File: config.mk
export PLATFORM = asap7
export DESIGN_NAME = pc_ctrl_ras
export DESIGN_NICKNAME = d
export VERILOG_FILES = /design/src/rtl/pc_ctrl_ras.sv
export SDC_FILE = /design/constraint.sdc
export NUM_CORES = 1
export LEC_CHECK = 0
export BUFFER_PORTS_ARGS = -buffer_cell BUFx4_ASAP7_75t_R
export CAP_MARGIN = 25
export CORE_UTILIZATION = 30
export CORNER = BC
export DETAILED_ROUTE_END_ITERATION = 6
export GPL_TIMING_DRIVEN = 0
export HOLD_SLACK_MARGIN = 5.0
export SLEW_MARGIN = 25
export SYNTH_ARGS = -nofsm -noshare
export SYNTH_HDL_FRONTEND = slang
export SYNTH_SLANG_ARGS = --single-unit
File: constraint.sdc
# times in ps, capacitances in fF
create_clock -name clock -period 940 [get_ports clock]
set_clock_uncertainty 5 [all_clocks]
set_input_delay 188 -clock clock [delete_from_list [all_inputs] [get_ports clock]]
set_output_delay 188 -clock clock [all_outputs]
set_load 2 [all_outputs]
File: src/rtl/pc_ctrl_ras.sv
// Fetch-stage program-counter controller with a circular return-address
// stack and an exception-return register. State updates on the falling edge.
module pc_ctrl_ras #(
  parameter int             AW        = 32,
  parameter int             RAS_DEPTH = 4,
  parameter logic [AW-1:0]  RESET_PC  = '0
) (
  input  logic                         clock,
  input  logic                         reset,
  input  logic                         enable_pc,
  output logic [AW-1:0]                current_pc,
  output logic [AW-1:0]                next_pc,
  input  logic [2:0]                   kind,
  input  logic                         sub_op_b,
  input  logic [2:0]                   sub_op_bz,
  input  logic                         reg_rt_ra_equal,
  input  logic                         reg_rt_zero,
  input  logic                         reg_rt_negative,
  input  logic [13:0]                  imm_14bit,
  input  logic [15:0]                  imm_16bit,
  input  logic [23:0]                  imm_24bit,
  input  logic [AW-1:0]                reg_rb_data,
  input  logic                         do_hazard,
  input  logic                         do_halt_pc,
  input  logic                         xREG1_do_jcache,
  input  logic                         do_jcache,
  input  logic [AW-1:0]                jcache_pc,
  input  logic                         do_interrupt,
  input  logic [AW-1:0]                interrupt_pc,
  input  logic                         do_iret,
  output logic                         do_flush_REG1,
  output logic [$clog2(RAS_DEPTH):0]   ras_count,
  output logic                         ret_from_reg,
  output logic [AW-1:0]                epc
);

  localparam int PW = $clog2(RAS_DEPTH);
  localparam int CW = PW + 1;

  typedef enum logic [2:0] {
    K_SEQ    = 3'd0,
    K_BR14   = 3'd1,
    K_BR16   = 3'd2,
    K_J24    = 3'd3,
    K_JR     = 3'd4,
    K_CALL24 = 3'd5,
    K_CALLR  = 3'd6,
    K_RET    = 3'd7
  } kind_e;

  // Sign-extend a word offset to AW and scale it to a byte offset.
  function automatic logic signed [AW-1:0] ofs14(input logic signed [13:0] imm);
    return AW'(imm) <<< 1;
  endfunction

  function automatic logic signed [AW-1:0] ofs16(input logic signed [15:0] imm);
    return AW'(imm) <<< 1;
  endfunction

  function automatic logic signed [AW-1:0] ofs24(input logic signed [23:0] imm);
    return AW'(imm) <<< 1;
  endfunction

  // Zero-compare branch family; unassigned encodings are never taken.
  function automatic logic bz_taken(input logic [2:0] op, input logic zero, input logic neg);
    case (op)
      3'd0:    return zero;
      3'd1:    return !neg;
      3'd2:    return !zero && !neg;
      3'd3:    return zero || neg;
      3'd4:    return neg;
      3'd5:    return !zero;
      default: return 1'b0;
    endcase
  endfunction

  // Occupancy counter that pins at the stack depth once older entries wrap.
  function automatic logic [CW-1:0] sat_inc(input logic [CW-1:0] cnt);
    return (cnt == CW'(RAS_DEPTH)) ? cnt : cnt + CW'(1);
  endfunction

  logic [AW-1:0]         ras_mem [RAS_DEPTH];
  logic [PW-1:0]         ras_ptr;
  logic [PW-1:0]         ras_ptr_inc;
  logic                  ras_empty;
  logic                  taken;
  logic                  redirect;
  logic                  is_call;
  logic                  is_ret;
  logic                  commit;
  logic                  push;
  logic                  pop;
  logic signed [AW-1:0]  offset;
  logic [AW-1:0]         target;
  kind_e                 kind_q;

  assign kind_q      = kind_e'(kind);
  assign ras_ptr_inc = ras_ptr + PW'(1);
  assign ras_empty   = (ras_count == '0);
  assign is_call     = (kind_q == K_CALL24) || (kind_q == K_CALLR);
  assign is_ret      = (kind_q == K_RET);

  // Decode the control-transfer kind into a taken flag, a target and the RET source.
  always_comb begin
    taken        = 1'b0;
    offset       = '0;
    target       = current_pc - AW'(4);
    ret_from_reg = 1'b0;
    case (kind_q)
      K_BR14: begin
        taken  = sub_op_b ? !reg_rt_ra_equal : reg_rt_ra_equal;
        offset = ofs14(imm_14bit);
        target = current_pc - AW'(4) + offset;
      end
      K_BR16: begin
        taken  = bz_taken(sub_op_bz, reg_rt_zero, reg_rt_negative);
        offset = ofs16(imm_16bit);
        target = current_pc - AW'(4) + offset;
      end
      K_J24, K_CALL24: begin
        taken  = 1'b1;
        offset = ofs24(imm_24bit);
        target = current_pc - AW'(4) + offset;
      end
      K_JR, K_CALLR: begin
        taken  = 1'b1;
        target = reg_rb_data;
      end
      K_RET: begin
        taken        = 1'b1;
        ret_from_reg = ras_empty;
        target       = ras_empty ? reg_rb_data : ras_mem[ras_ptr];
      end
      default: begin
        taken = 1'b0;
      end
    endcase
  end

  // A jcache-steered REG1 already fetched the right path, so no redirect here.
  assign redirect      = taken && !xREG1_do_jcache;
  assign next_pc       = redirect ? target : current_pc + AW'(4);
  assign do_flush_REG1 = redirect;

  // The stack only moves when the redirect itself lands in current_pc.
  assign commit = enable_pc && !do_iret && !do_interrupt && !do_hazard && !do_halt_pc && redirect;
  assign push   = commit && is_call;
  assign pop    = commit && is_ret && !ras_empty;

  // PC, epc and stack-pointer state with iret > interrupt > hold > jcache > next_pc.
  always_ff @(negedge clock) begin
    if (reset) begin
      current_pc <= RESET_PC;
      epc        <= '0;
      ras_count  <= '0;
      ras_ptr    <= '0;
    end else if (enable_pc) begin
      if (do_iret) begin
        current_pc <= epc;
      end else if (do_interrupt) begin
        current_pc <= interrupt_pc;
        epc        <= current_pc;
      end else if (do_hazard || do_halt_pc) begin
        current_pc <= current_pc;
      end else if (!redirect && do_jcache) begin
        current_pc <= jcache_pc;
      end else begin
        current_pc <= next_pc;
        if (push) begin
          ras_ptr   <= ras_ptr_inc;
          ras_count <= sat_inc(ras_count);
        end else if (pop) begin
          ras_ptr   <= ras_ptr - PW'(1);
          ras_count <= ras_count - CW'(1);
        end
      end
    end
  end

  // Return-address storage; overflow silently reuses the oldest slot.
  always_ff @(negedge clock) begin
    if (push && !reset) begin
      ras_mem[ras_ptr_inc] <= current_pc;
    end
  end

endmodule

==> results of run 1 <==
-- power breakdown --
group          total (mW)  internal, mW  switching (mW)
combinational       0.551         0.294           0.257
clock               0.354         0.197           0.157
sequential          0.339         0.332         0.00694
-- stage by stage --
step	power (mW)	TNS [ps]	util, %	worst slack [ps]	area (µm²)
floorplan	0.711	-2032	-	-82.2	229
global placement	0.822	-14845	35.2	-128	264
detailed placement	0.824	-15119	35.2	-132	264
CTS	1.21	-4004	37.5	-163	281
global route	1.27	-4314	38.4	-172	288
finish	1.24	-3999	38.4	-166	288
-- critical path: cells and delay by family (launching register included) --
| family | cells | cell delay [ps] |
|---|---|---|
| XOR/XNOR | 1 | 32 |
| AO/OA/AOI/OAI | 5 | 90 |
| flip-flops | 1 | 37 |
| AND/OR/NAND/NOR | 6 | 148 |
| buffers and inverters | 3 | 58 |
-- cell usage after synthesis (14+ instances only) --
cell and n:
AND4x1 39, BUFx2 149, XNOR2x2 75, NAND2x1 254, XOR2x2 17, INVx1 167, DFFLQNx1 199, AND2x2 74
OAI21x1 25, MAJx2 14, OR2x2 25, OA211x2 128, AO221x1 53, OR4x1 18, AOI21x1 25, OA21x2 180
AND3x1 83, NOR2x1 57, OR3x1 60, AO21x1 157
-- sequential cells by signal, summed over array words and instances, names as in the netlist, named ones only --
register,flops
ras_mem,128
current_pc,32
ras_ptr,2
epc,32
ras_count,3
-- per-layer routing --
| layer | track usage (%) | vias to the layer above | share of wire [%] |
|---|---|---|---|
| M1 | - | 7591 | - |
| M2 | 26.3 | 11700 | 37 |
| M3 | 22.0 | 1868 | 46 |
| M4 | 4.72 | 262 | 14 |
| M5 | 2.15 | 2 | 3.0 |
| M6 | 0 | 0 | 0 |
| M7 | 0 | - | 0 |
-- cell usage in the layout (no fill, tap or decap), types with 30 or more instances in the layout --
| master | count |
|---|---|
| NAND2x1 | 252 |
| BUFx4 | 238 |
| DFFLQNx1 | 198 |
| OA21x2 | 180 |
| INVx1 | 158 |
| AO21x1 | 147 |
| OA211x2 | 128 |
| BUFx3 | 126 |
| BUFx2 | 89 |
| XNOR2x2 | 75 |
| AND3x1 | 72 |
| AND2x2 | 68 |
| BUFx6f | 58 |
| OR3x1 | 58 |
| NOR2x1 | 54 |
| AO221x1 | 51 |
| AND4x1 | 30 |
-- final cells by class --
cell class / instances / area (µm²) / area share (%)
multi-input cells: 1397 / 153 / 53.1
clock buffers: 22 / 6.12 / 2.13
clock inverters: 10 / 2.03 / 0.704
plain buffers: 154 / 14.6 / 5.08
flip-flops and latches: 199 / 58.0 / 20.2
repair buffers: 382 / 39.4 / 13.7
inverters: 167 / 7.51 / 2.61
well taps: 253 / 7.38 / 2.56
-- cells by family (layout without fill, tap and decap cells) --
family,Yosys count,after routing,synth area share (%)
and+or+nand+nor,638,638,25.7
DFF,199,199,25.5
adders and majority gates,15,15,0.898
buffers and inverters,322,735,8.23
xor gates and xnor gates,93,93,6.57
AOI/OAI and AO/OA,651,651,33.1
-- worst paths after layout --
path / start / end / slack [ps] / cells past startpoint
max: current_pc[16] / next_pc[31] / -166 / 15
min: ras_mem[3][13] / ras_mem[3][13] / 45 / 2
max reg2reg: current_pc[6] / current_pc[11] / 534 / 16
min reg2reg: ras_mem[3][13] / ras_mem[3][13] / 45 / 2
-- what timing repair did --
action | CTS | global route
pin swaps | 73 | 100
hold buffers | 0 | 0
gates cloned | 1 | 1
endpoints found under the setup margin | 177 | 46
resized for setup | 112 | 78
setup buffers | 66 | 49
==> results.md, run 1 <==
Status:
- The run finished, with violations left.
- The checks that failed: negative setup slack.

Global routing:
- The wire length of the first global-routing pass is 11700 µm.
- The number of global-route vias before repair came to ~18000.
- The maximum number of pins on one net before global-route repair is 19.
- In the global route stage, overall resource usage came out at 11.3%.
- The total congestion overflow is 0.

Timing:
- Setup repair after global routing could not meet its margin everywhere.
- The final critical-path setup slack is -166 ps.
- The final worst hold slack is about 45 ps.
- The max-slew violation count was 0.
- The worst max-slew margin expressed relative to the limit is 77.2%.
- The final count of negative-setup-slack endpoints is 43.
- The final hold violation count is 0.
- For the pin with the worst max-slew slack, the measured transition is 72.9 ps.

Critical path:
- The type of element capturing the critical path is an output pin.
- The signal on the critical path passes through BUFx3, AND4x1, AND4x2, XNOR2x2, OR3x1, AND3x4, AND3x4, AND3x1, AOI211x1, BUFx3, AOI21x1, OA211x2, AO21x1, AO21x1, BUFx4f.
- STA classifies the critical path startpoint as a flop.
- The critical path in this run is classified as flop to output pin.
- The largest individual stage delay along the critical path comes from the cell DFFLQNx1.
- The arrival time at the worst endpoint is roughly 910 ps.
- The delay of the slowest critical-path stage is about 37 ps.
- The required time at the worst-slack endpoint is 747 ps.
- In this run the worst path has a maximum fanout of 9.

Die:
- The die covers between 800 and 900 µm².
- Measured along the x axis, the die boundary spans 29.5 µm.
- For this configuration, the core starts out at a cell density of 30.3%.
- From bottom edge to top edge, the die measures ~30 µm.
- The area of the core is ~750 µm².
- During I/O placement, the number of pins put on the boundary was 270.
- The number of standard-cell rows in the floorplan is 101.

Synth:
- For this run, asynchronously set or reset flops after synthesis account for 0%.
- In this run, synthesis produced a sequential element count of 199.
- Summing every instance area after synthesis gives ~230 µm².
- By area the synthesized netlist is led by DFFLQNx1, NAND2x1, OA21x2, OA211x2, AO21x1.
- The warning count from the yosys run is 1.
- The number of nets in the synthesized netlist is 2088.
- The largest total area in the synthesized netlist belongs to DFFLQNx1.
- The synthesized area per cell is 0.118 µm².
- Summed over its instances, the top area cell type makes up 25.5% of the synthesized netlist area.
- The cell count after synthesis is 1918.
- The synthesized netlist contains 41 unique library cells.
- The most instantiated flip-flop cell in the synthesis netlist is DFFLQNx1.
- Sequential cells were found to cover 25.5% of the synthesized design area.

Power:
- In this run the static leakage power is about 220 nW.
- Dividing total power by cell area gives a power density of 4320 nW/µm².
- The maximum vdd drop is 2.01 mV.

Drt:
- Wires add up to 8480 µm.
- The number of design-rule violations left by the first detailed-router iteration is 500.
- Dividing the detail-routed via count by the number of cells gives about 8.3.
- The first TritonRoute pass finished after 5 iterations.
- The routed length on M2 is around 3100 µm.
- Detailed routing placed a total of ~1200 µm of wire on M4.
- The routed design uses 3930 µm of M3 wire.
- After detailed routing, the average wire length per cell comes to about 3.3 µm.
- The detailed router placed roughly 21000 vias in this run.
- The antenna violation net count after detailed routing is 0.
- For this run, design rule violations remaining after detail routing come to 0.

Placed design:
- Input and output buffers added on the ports amount to ~270.
- The weighted congestion reported at the end of routability-driven placement is 0.647.
- The half-perimeter wire length after placement is 6850 µm.
- Including well taps, the total number of placed cells is 2438.

Final layout:
- The share of cells above drive strength 1 is roughly 50%.
- The area growth from synthesis to layout is 26.8%.
- The layout filler cell count is around 3800.
- Excluding fillers, the count of instances in the completed layout stands at 2584.
- In the final design database the tool counted 2488 nets.
- The number of antenna diodes in the final layout is 0.

Clock network:
- Counting the buffers created by CTS gives 17.
- Clock tree synthesis selected as its root buffer the cell BUFx8.
- The total clock sinks is 199.
- The H-tree depth is 4.
- The clock-pin slew on the worst setup and hold paths is 16 ps.
- TritonCTS built the clock tree.
- The clock latency reported for the late side of the worst-skew pair is 69 ps.
- The maximum buffer depth of the clock tree is 2.

Min path:
- The min-delay analysis places its worst path in the category flop to flop.

Job:
- The tool flagged a number of max-cap violations equal to 0.
Power figures use the tool's default switching activity.
==> run 2, diff against run 1 <==
--- a/config.mk
+++ b/config.mk
@@ -12,6 +12,7 @@
 export DETAILED_ROUTE_END_ITERATION = 6
 export GPL_TIMING_DRIVEN = 0
 export HOLD_SLACK_MARGIN = 5.0
+export SETUP_SLACK_MARGIN = 50.0
 export SLEW_MARGIN = 25
 export SYNTH_ARGS = -nofsm -noshare
 export SYNTH_HDL_FRONTEND = slang
==> run 2 against run 1 <==
Effect of this change: critical path type unchanged; sequential share of layout area fell by 1.6 points; the flow still finishes with violations (negative setup slack); setup slack better by 7.8 ps; first-iteration DRC count up 1.4%; cell count grew 3.0%; utilization grew 3.4 points; design area grew 8.7%; largest power group unchanged; via count grew 2.0%.
==> results.md, run 2 (synthesis results as in run 1) <==
Final layout:
- The register with the most flip-flops in the layout has about 130 of them.
- Leaving out fill and tap cells, the most frequent cells in the layout are BUFx4, DFFLQNx1, OA21x2.
- The diode insertion count for antenna repair is 0.
- The register ranked first by flip-flop count is ras_mem.
- The share of cells above drive strength 1 is a little under three fifths.
- In the final layout, the registers with the most flip-flops are ras_mem: 128 flops, current_pc: 32 flops, epc: 32 flops.
- The most common cell after layout, fill and taps aside is BUFx4.
- Once layout is complete, the utilization of the core stands at 41.8%.
- The layout-stage area growth over the synthesis result is 37.8%.
- Once layout is complete, the cells apart from fillers number 2662.
- The number of nets in the layout is 2566.

Min path:
- The path type of the worst min-delay path is flop to flop.

Die:
- The area of the core is 750 µm².
- The number of top-level pins is 270.
- The starting utilization of the core area is a little under a third.
- The die covers 871 µm².
- The vertical die dimension is slightly below 30 µm.
- Row generation in the floorplan step produced around 100 rows.
- The width of the die is 29.5 µm.

Global routing:
- Entering global routing, the biggest net connects 21 pins.
- The first global-routing pass estimated between 10000 and 15000 µm of wire.
- The number of global-route vias before repair is 18900.
- For this run the aggregate overflow at the end of global routing stands at 0.
- Global routing used 11.6% of the available tracks.

Critical path:
- The type of element capturing the critical path is an output pin.
- The arrival time at the worst endpoint is 905 ps.
- The required time at the worst-slack endpoint is 747 ps.
- The path type of the worst setup path is flop to output pin.
- The largest driver fanout on the critical path is 6.
- STA classifies the critical path startpoint as a flop.

Clock network:
- Counting the buffers created by CTS gives 17.
- TritonCTS built the clock tree.
- The clock root buffer is BUFx8.
- The clock latency reported for the late side of the worst-skew pair is between 70 and 80 ps.
- CTS built an H-tree with a depth of 4.
- In this run the deepest clock path goes through 2 buffers.
- For this design, the sink count on the clock tree is 199.
- The clock-pin slew on the worst setup and hold paths is between 10 and 15 ps.
- The number of buffers inserted for hold repair after clock tree synthesis is 0.

Drt:
- The final layout contains routed wiring with a total length of roughly 8700 µm.
- The first routing iteration left 507 violations.
- Dividing the detail-routed via count by the number of cells gives 8.21.
- The count of nets left with antenna violations once routing finished came out at 0.
- For this block, wires on M2 add up to 3190 µm.
- Detailed routing inserted a total of 21900 vias.
- The length of routed M3 wiring is 4030 µm.
- The number of detailed-routing iterations run before antenna repair is 6.
- The routed design uses between 1000 and 1500 µm of M4 wire.
- For this run, design rule violations remaining after detail routing come to 0.
- After detailed routing, the average wire length per cell comes to approximately 3.3 µm.

Timing:
- The final hold violation count is 0.
- The max-slew violation count is 0.
- Setup repair after global routing could not meet its margin everywhere.
- The actual transition at the worst max-transition pin is 73.3 ps.
- The final critical-path setup slack is -158 ps.
- Measured against its own limit, the worst slew margin works out to 77.1%.
- The sum of negative setup slack is -4131 ps.
- Setup violations remaining at the end of the flow were counted as 49.

Status:
- The run finished, with violations left.
- The checks that failed: negative setup slack.

Placed design:
- The half-perimeter wire length after placement is roughly 6800 µm.
- At the end of routability-driven placement, the weighted congestion stood at 0.641.
- The placed cell count is approximately 2400.
- Input and output buffers added on the ports amount to 267.

Power:
- The net switching power figure is 0.434 mW.
- The areal power density over the cells is 4220 nW/µm².
- Combinational cells account for between 40% and 50% of the total power.
- Per report_power, the clock group accounts for 31.7% of the total.
- The sequential share of power is 25.7%.
- Net switching is 32.9% of the power.
- The leakage dissipation is 261 nW.
- The maximum vdd drop is 2.23 mV.
- Internal power comes to 0.888 mW.

Job:
- The tool flagged a number of max-cap violations equal to 0.
-- run 2: cell count changes in the layout (fill, tap and decap cells not counted), moves of 9 or more --
cell	before	now
BUFx2	89	80
NAND2x2	2	95
BUFx3	126	137
BUFx12f	5	55
BUFx6f	58	87
NAND2x1	252	159
-- run 2: repair_timing --
action | 4_1_cts | 5_1_grt
setup buffers | 138 | 29
resized for setup | 330 | 81
pin swaps | 114 | 90
endpoints found under the setup margin | 196 | 186
gates cloned | 24 | 1
-- run 2: cell type report --
| type | count | area (µm²) |
|---|---|---|
| inverters | 167 | 7.61 |
| fillers | 3622 | 436 |
| well taps | 253 | 7.38 |
| clock buffers | 23 | 7.73 |
| flip-flops and latches | 199 | 58.0 |
| repair buffers | 459 | 52.5 |
| clock inverters | 9 | 2.71 |
| multi-input cells | 1397 | 158 |
| plain buffers | 155 | 18.7 |
-- run 2: worst paths after layout --
| path | start | endpoint | slack (ps) | cells past startpoint |
|---|---|---|---|---|
| worst min register to register | ras_mem[3][2] | ras_mem[3][2] | 45 | 2 |
| worst max-delay path | current_pc[6] | next_pc[31] | -158 | 16 |
| worst min-delay path | ras_mem[3][2] | ras_mem[3][2] | 45 | 2 |
| worst max register to register | current_pc[6] | current_pc[22] | 528 | 15 |
-- run 2: routing by layer --
metal / share of wire (%) / track usage, %
M7: 0.012 / 0
M6: 0.081 / 0
M5: 2.8 / 2.27
M4: 14 / 4.83
M3: 46 / 22.7
M2: 37 / 26.8
-- run 2: power groups by stage --
stage | Sequential (mW) | Combinational, mW | Clock (mW)
floorplan | 0.347 | 0.366 | 0
global placement | 0.348 | 0.475 | 0
detailed placement | 0.348 | 0.478 | 0
CTS | 0.340 | 0.538 | 0.420
global route | 0.340 | 0.577 | 0.430
finish | 0.340 | 0.564 | 0.419
-- run 2: critical path: stages, from the launching register on --
cell and delay [ps]:
DFFLQNx1 39, BUFx6f 15, AND5x2 35, AND3x1 22
BUFx6f 15, AND4x2 30, XNOR2x2 32, BUFx3 16
OR4x1 27, NAND2x1 13, OAI21x1 12, AO21x1 19
OR2x2 17, OA211x2 24, AO21x1 16, AO21x1 18
BUFx4f 15
-- run 2: through the flow --
| stage | power, mW | setup slack, ps | area [µm²] | hold slack (ps) |
|---|---|---|---|---|
| floorplan | 0.713 | -82.2 | 233 | 44.8 |
| global placement | 0.823 | -129 | 268 | 46.4 |
| detailed placement | 0.826 | -130 | 268 | 45.9 |
| CTS | 1.30 | -165 | 306 | 45.5 |
| global route | 1.35 | -169 | 313 | 45.4 |
| finish | 1.32 | -158 | 313 | 45.1 |
==> run 3, diff against run 2 <==
==> constraint.sdc (replaced) <==
# times in ps, capacitances in fF
create_clock -name clock -period 940 [get_ports clock]
set_clock_uncertainty 5 [all_clocks]
set_input_delay 235 -clock clock [delete_from_list [all_inputs] [get_ports clock]]
set_output_delay 235 -clock clock [all_outputs]
set_load 2 [all_outputs]
==> run 3 against run 2 <==
Effect of this change: the run still ends with negative setup slack unresolved; first-iteration DRC count is 6.5% higher; setup slack worse by 53 ps; clock power down 14%; sequential power is essentially flat; wire length is 1.1% higher; critical path type unchanged; count of clock-buffer cells in the layout did not move; global-route usage rose by 0.10 points; register-to-register slack got worse by 2 ps; critical path depth unchanged; non-clock buffer count rose by 37.
==> results.md, run 3 (synthesis results as in run 1) <==
Drt:
- After detailed routing, the average wire length per cell comes to 3.26 µm.
- The first detailed-routing pass ran for 4 iterations.
- The detailed router placed 22000 vias in this run.
- The antenna violation net count after detailed routing is 0.
- After the first detailed-routing iteration, the DRC count stood at 540.
- For this run, design rule violations remaining after detail routing come to 0.
- The routed design has 8790 µm of wire.
- In the routed layout, each cell is associated on average with a via count of 8.17.

Timing:
- The final critical-path setup slack is -211 ps.
- The max-slew violation count is 0.
- Setup repair after global routing could not meet its margin everywhere.
- The final hold violation count is 0.
- Headroom to the max-slew limit came out at 77.3%.
- Setup violations remaining at the end of the flow were counted as 190.
- In the final timing run, aggregate negative setup slack is -9110 ps.
- The actual transition at the worst max-transition pin is between 70 and 80 ps.

Final layout:
- The repair_antennas step left the layout with diodes totalling 0.
- The layout-stage area growth over the synthesis result is 39.5%.
- The largest registers in the layout are ras_mem: 128 flops, current_pc: 32 flops, epc: 32 flops.
- The post-layout utilization of the core is 42.3%.
- Of the cells placed in the final design, the portion with a size suffix greater than 1 is 58.1%.
- The library cell used most frequently in the layout, excluding fill and tap cells, is BUFx4.
- More flip-flops sit in one register than any other, and that register is ras_mem.
- In the layout the commonest cells are BUFx4, DFFLQNx1, OA21x2.
- The register with the most flip-flops in the layout has roughly 130 of them.
- In the final design database the tool counted 2603 nets.

Critical path:
- Data arrives at the worst endpoint at 911 ps.
- For the worst setup path, the data required time is about 700 ps.
- The startpoint identified for the worst register-to-register timing path is current_pc[5].
- The worst register-to-register path ends at current_pc[22].
- STA classifies the critical path startpoint as a flop.
- The path type of the worst setup path is flop to output pin.
- The worst setup path is captured at an output pin.
- The register-to-register path setup slack is 526 ps.
- The largest driver fanout on the critical path is 6.
- Measured in cells, the most critical reg-to-reg path has a length of 15.

Global routing:
- After global routing the overflow that remains totals 0.
- Entering global routing, the biggest net connects 19 pins.
- The number of global-route vias before repair came to 19000.
- The aggregate global-route resource usage is 11.7%.
- The first global-routing pass estimated 12100 µm of wire.

Placed design:
- At the end of routability-driven placement, the weighted congestion stood at 0.636.
- The half-perimeter wire length after placement is 6870 µm.
- Port buffering added around 270 buffers.

Clock network:
- The root buffer cell chosen for the clock tree is BUFx8.
- The maximum buffer depth of the clock tree is 2.
- The H-tree depth is 4.
- The total clock sinks is 199.
- Counting the buffers created by CTS gives 17.
- The clock-pin slew on the worst setup and hold paths is between 10 and 15 ps.
- At the later pin of the worst-skew pair, clock insertion delay measures 69 ps.
- TritonCTS built the clock tree.
- Hold repair after CTS inserted 0 buffers.

Die:
- The starting utilization of the core area is 30.3%.
- The vertical die dimension is 29.5 µm.
- The width of the die is 29.5 µm.
- The die covers around 870 µm².
- The number of standard-cell rows in the floorplan is 101.
- In this run the count of I/O pins placed on the die edge is 270.
- The floorplan step defined a core boundary enclosing 750 µm².

Min path:
- The tightest min-delay check is of the flop to flop type.
- The sink of the worst hold path is ras_mem[3][3].
- The cell depth of the worst min-delay path is 2.
- The startpoint of the tightest hold check path is ras_mem[3][3].

Power:
- Summed over all cells, the static leakage comes to 266 nW.
- The maximum vdd drop is 2.12 mV.
- The areal power density over the cells is 4060 nW/µm².

Job:
- The max-capacitance violation count is 0.

Status:
- The flow ran to the end, but the final reports show violations.
- The final reports fail on negative setup slack.
==> run 3: worst max-delay path: stages, from the launching register on <==
cell,delay [ps]
DFFLQNx1,39
BUFx6f,15
AND5x2,37
AND3x1,23
BUFx6f,15
AND4x2,32
BUFx6f,16
XNOR2x2,24
OA211x2,27
OR3x1,26
OAI21x1,11
AO21x1,17
NAND2x1,6
OA211x2,29
AO21x1,16
AO21x1,18
BUFx4f,15
==> run 3: cell type report <==
class	count	area [µm²]
timing repair buffer	496	56.1
tap	253	7.38
multi-input combinational	1397	157
sequential	199	58.1
buffer	155	21.6
clock buffer	23	6.40
fill	3664	433
clock inverter	9	1.56
inverter	167	8.54
==> run 3: timing repair <==
action                                  CTS  global route
cloned                                   23             6
gates resized for setup                 324           218
pin swaps                               140           108
setup buffers                           134            66
endpoints found under the setup margin  227           231
==> run 3: report_power, final <==
group,leakage [nW],internal (mW),switching (mW)
combinational,230,0.317,0.268
sequential,28.9,0.332,0.00792
clock,7.34,0.204,0.156
==> run 3: worst max path at each step <==
| stage | endpoint | cells past startpoint | from |
|---|---|---|---|
| floorplan | next_pc[31] | 13 | current_pc[5] |
| global placement | next_pc[31] | 13 | current_pc[7] |
| detailed placement | next_pc[31] | 15 | current_pc[3] |
| CTS | next_pc[31] | 14 | current_pc[3] |
| global route | next_pc[31] | 16 | current_pc[3] |
| finish | next_pc[31] | 16 | current_pc[5] |
==> run 3: routing by layer <==
layer / track usage [%] / routed length, µm / up-vias
M1: - / - / 7821
M2: 27.6 / 3220 / 12200
M3: 23.1 / 4110 / 1834
M4: 4.30 / 1230 / 226
M5: 2.03 / 226 / 2
M6: 0 / 0 / 0
M7: 0 / 0 / -
==> run 3: metrics by stage <==
step / worst slack (ps) / power, mW / hold slack [ps] / instance area [µm²] / cells
6_report: -211 / 1.28 / 45.1 / 317 / 2699
3_5_place_dp: -178 / 0.826 / 45.7 / 268 / 2438
4_1_cts: -207 / 1.24 / 45.5 / 303 / 2627
3_3_place_gp: -176 / 0.823 / 46.3 / 268 / 2438
5_1_grt: -218 / 1.31 / 46.2 / 317 / 2699
2_1_floorplan: -129 / 0.713 / 44.8 / 233 / 1918
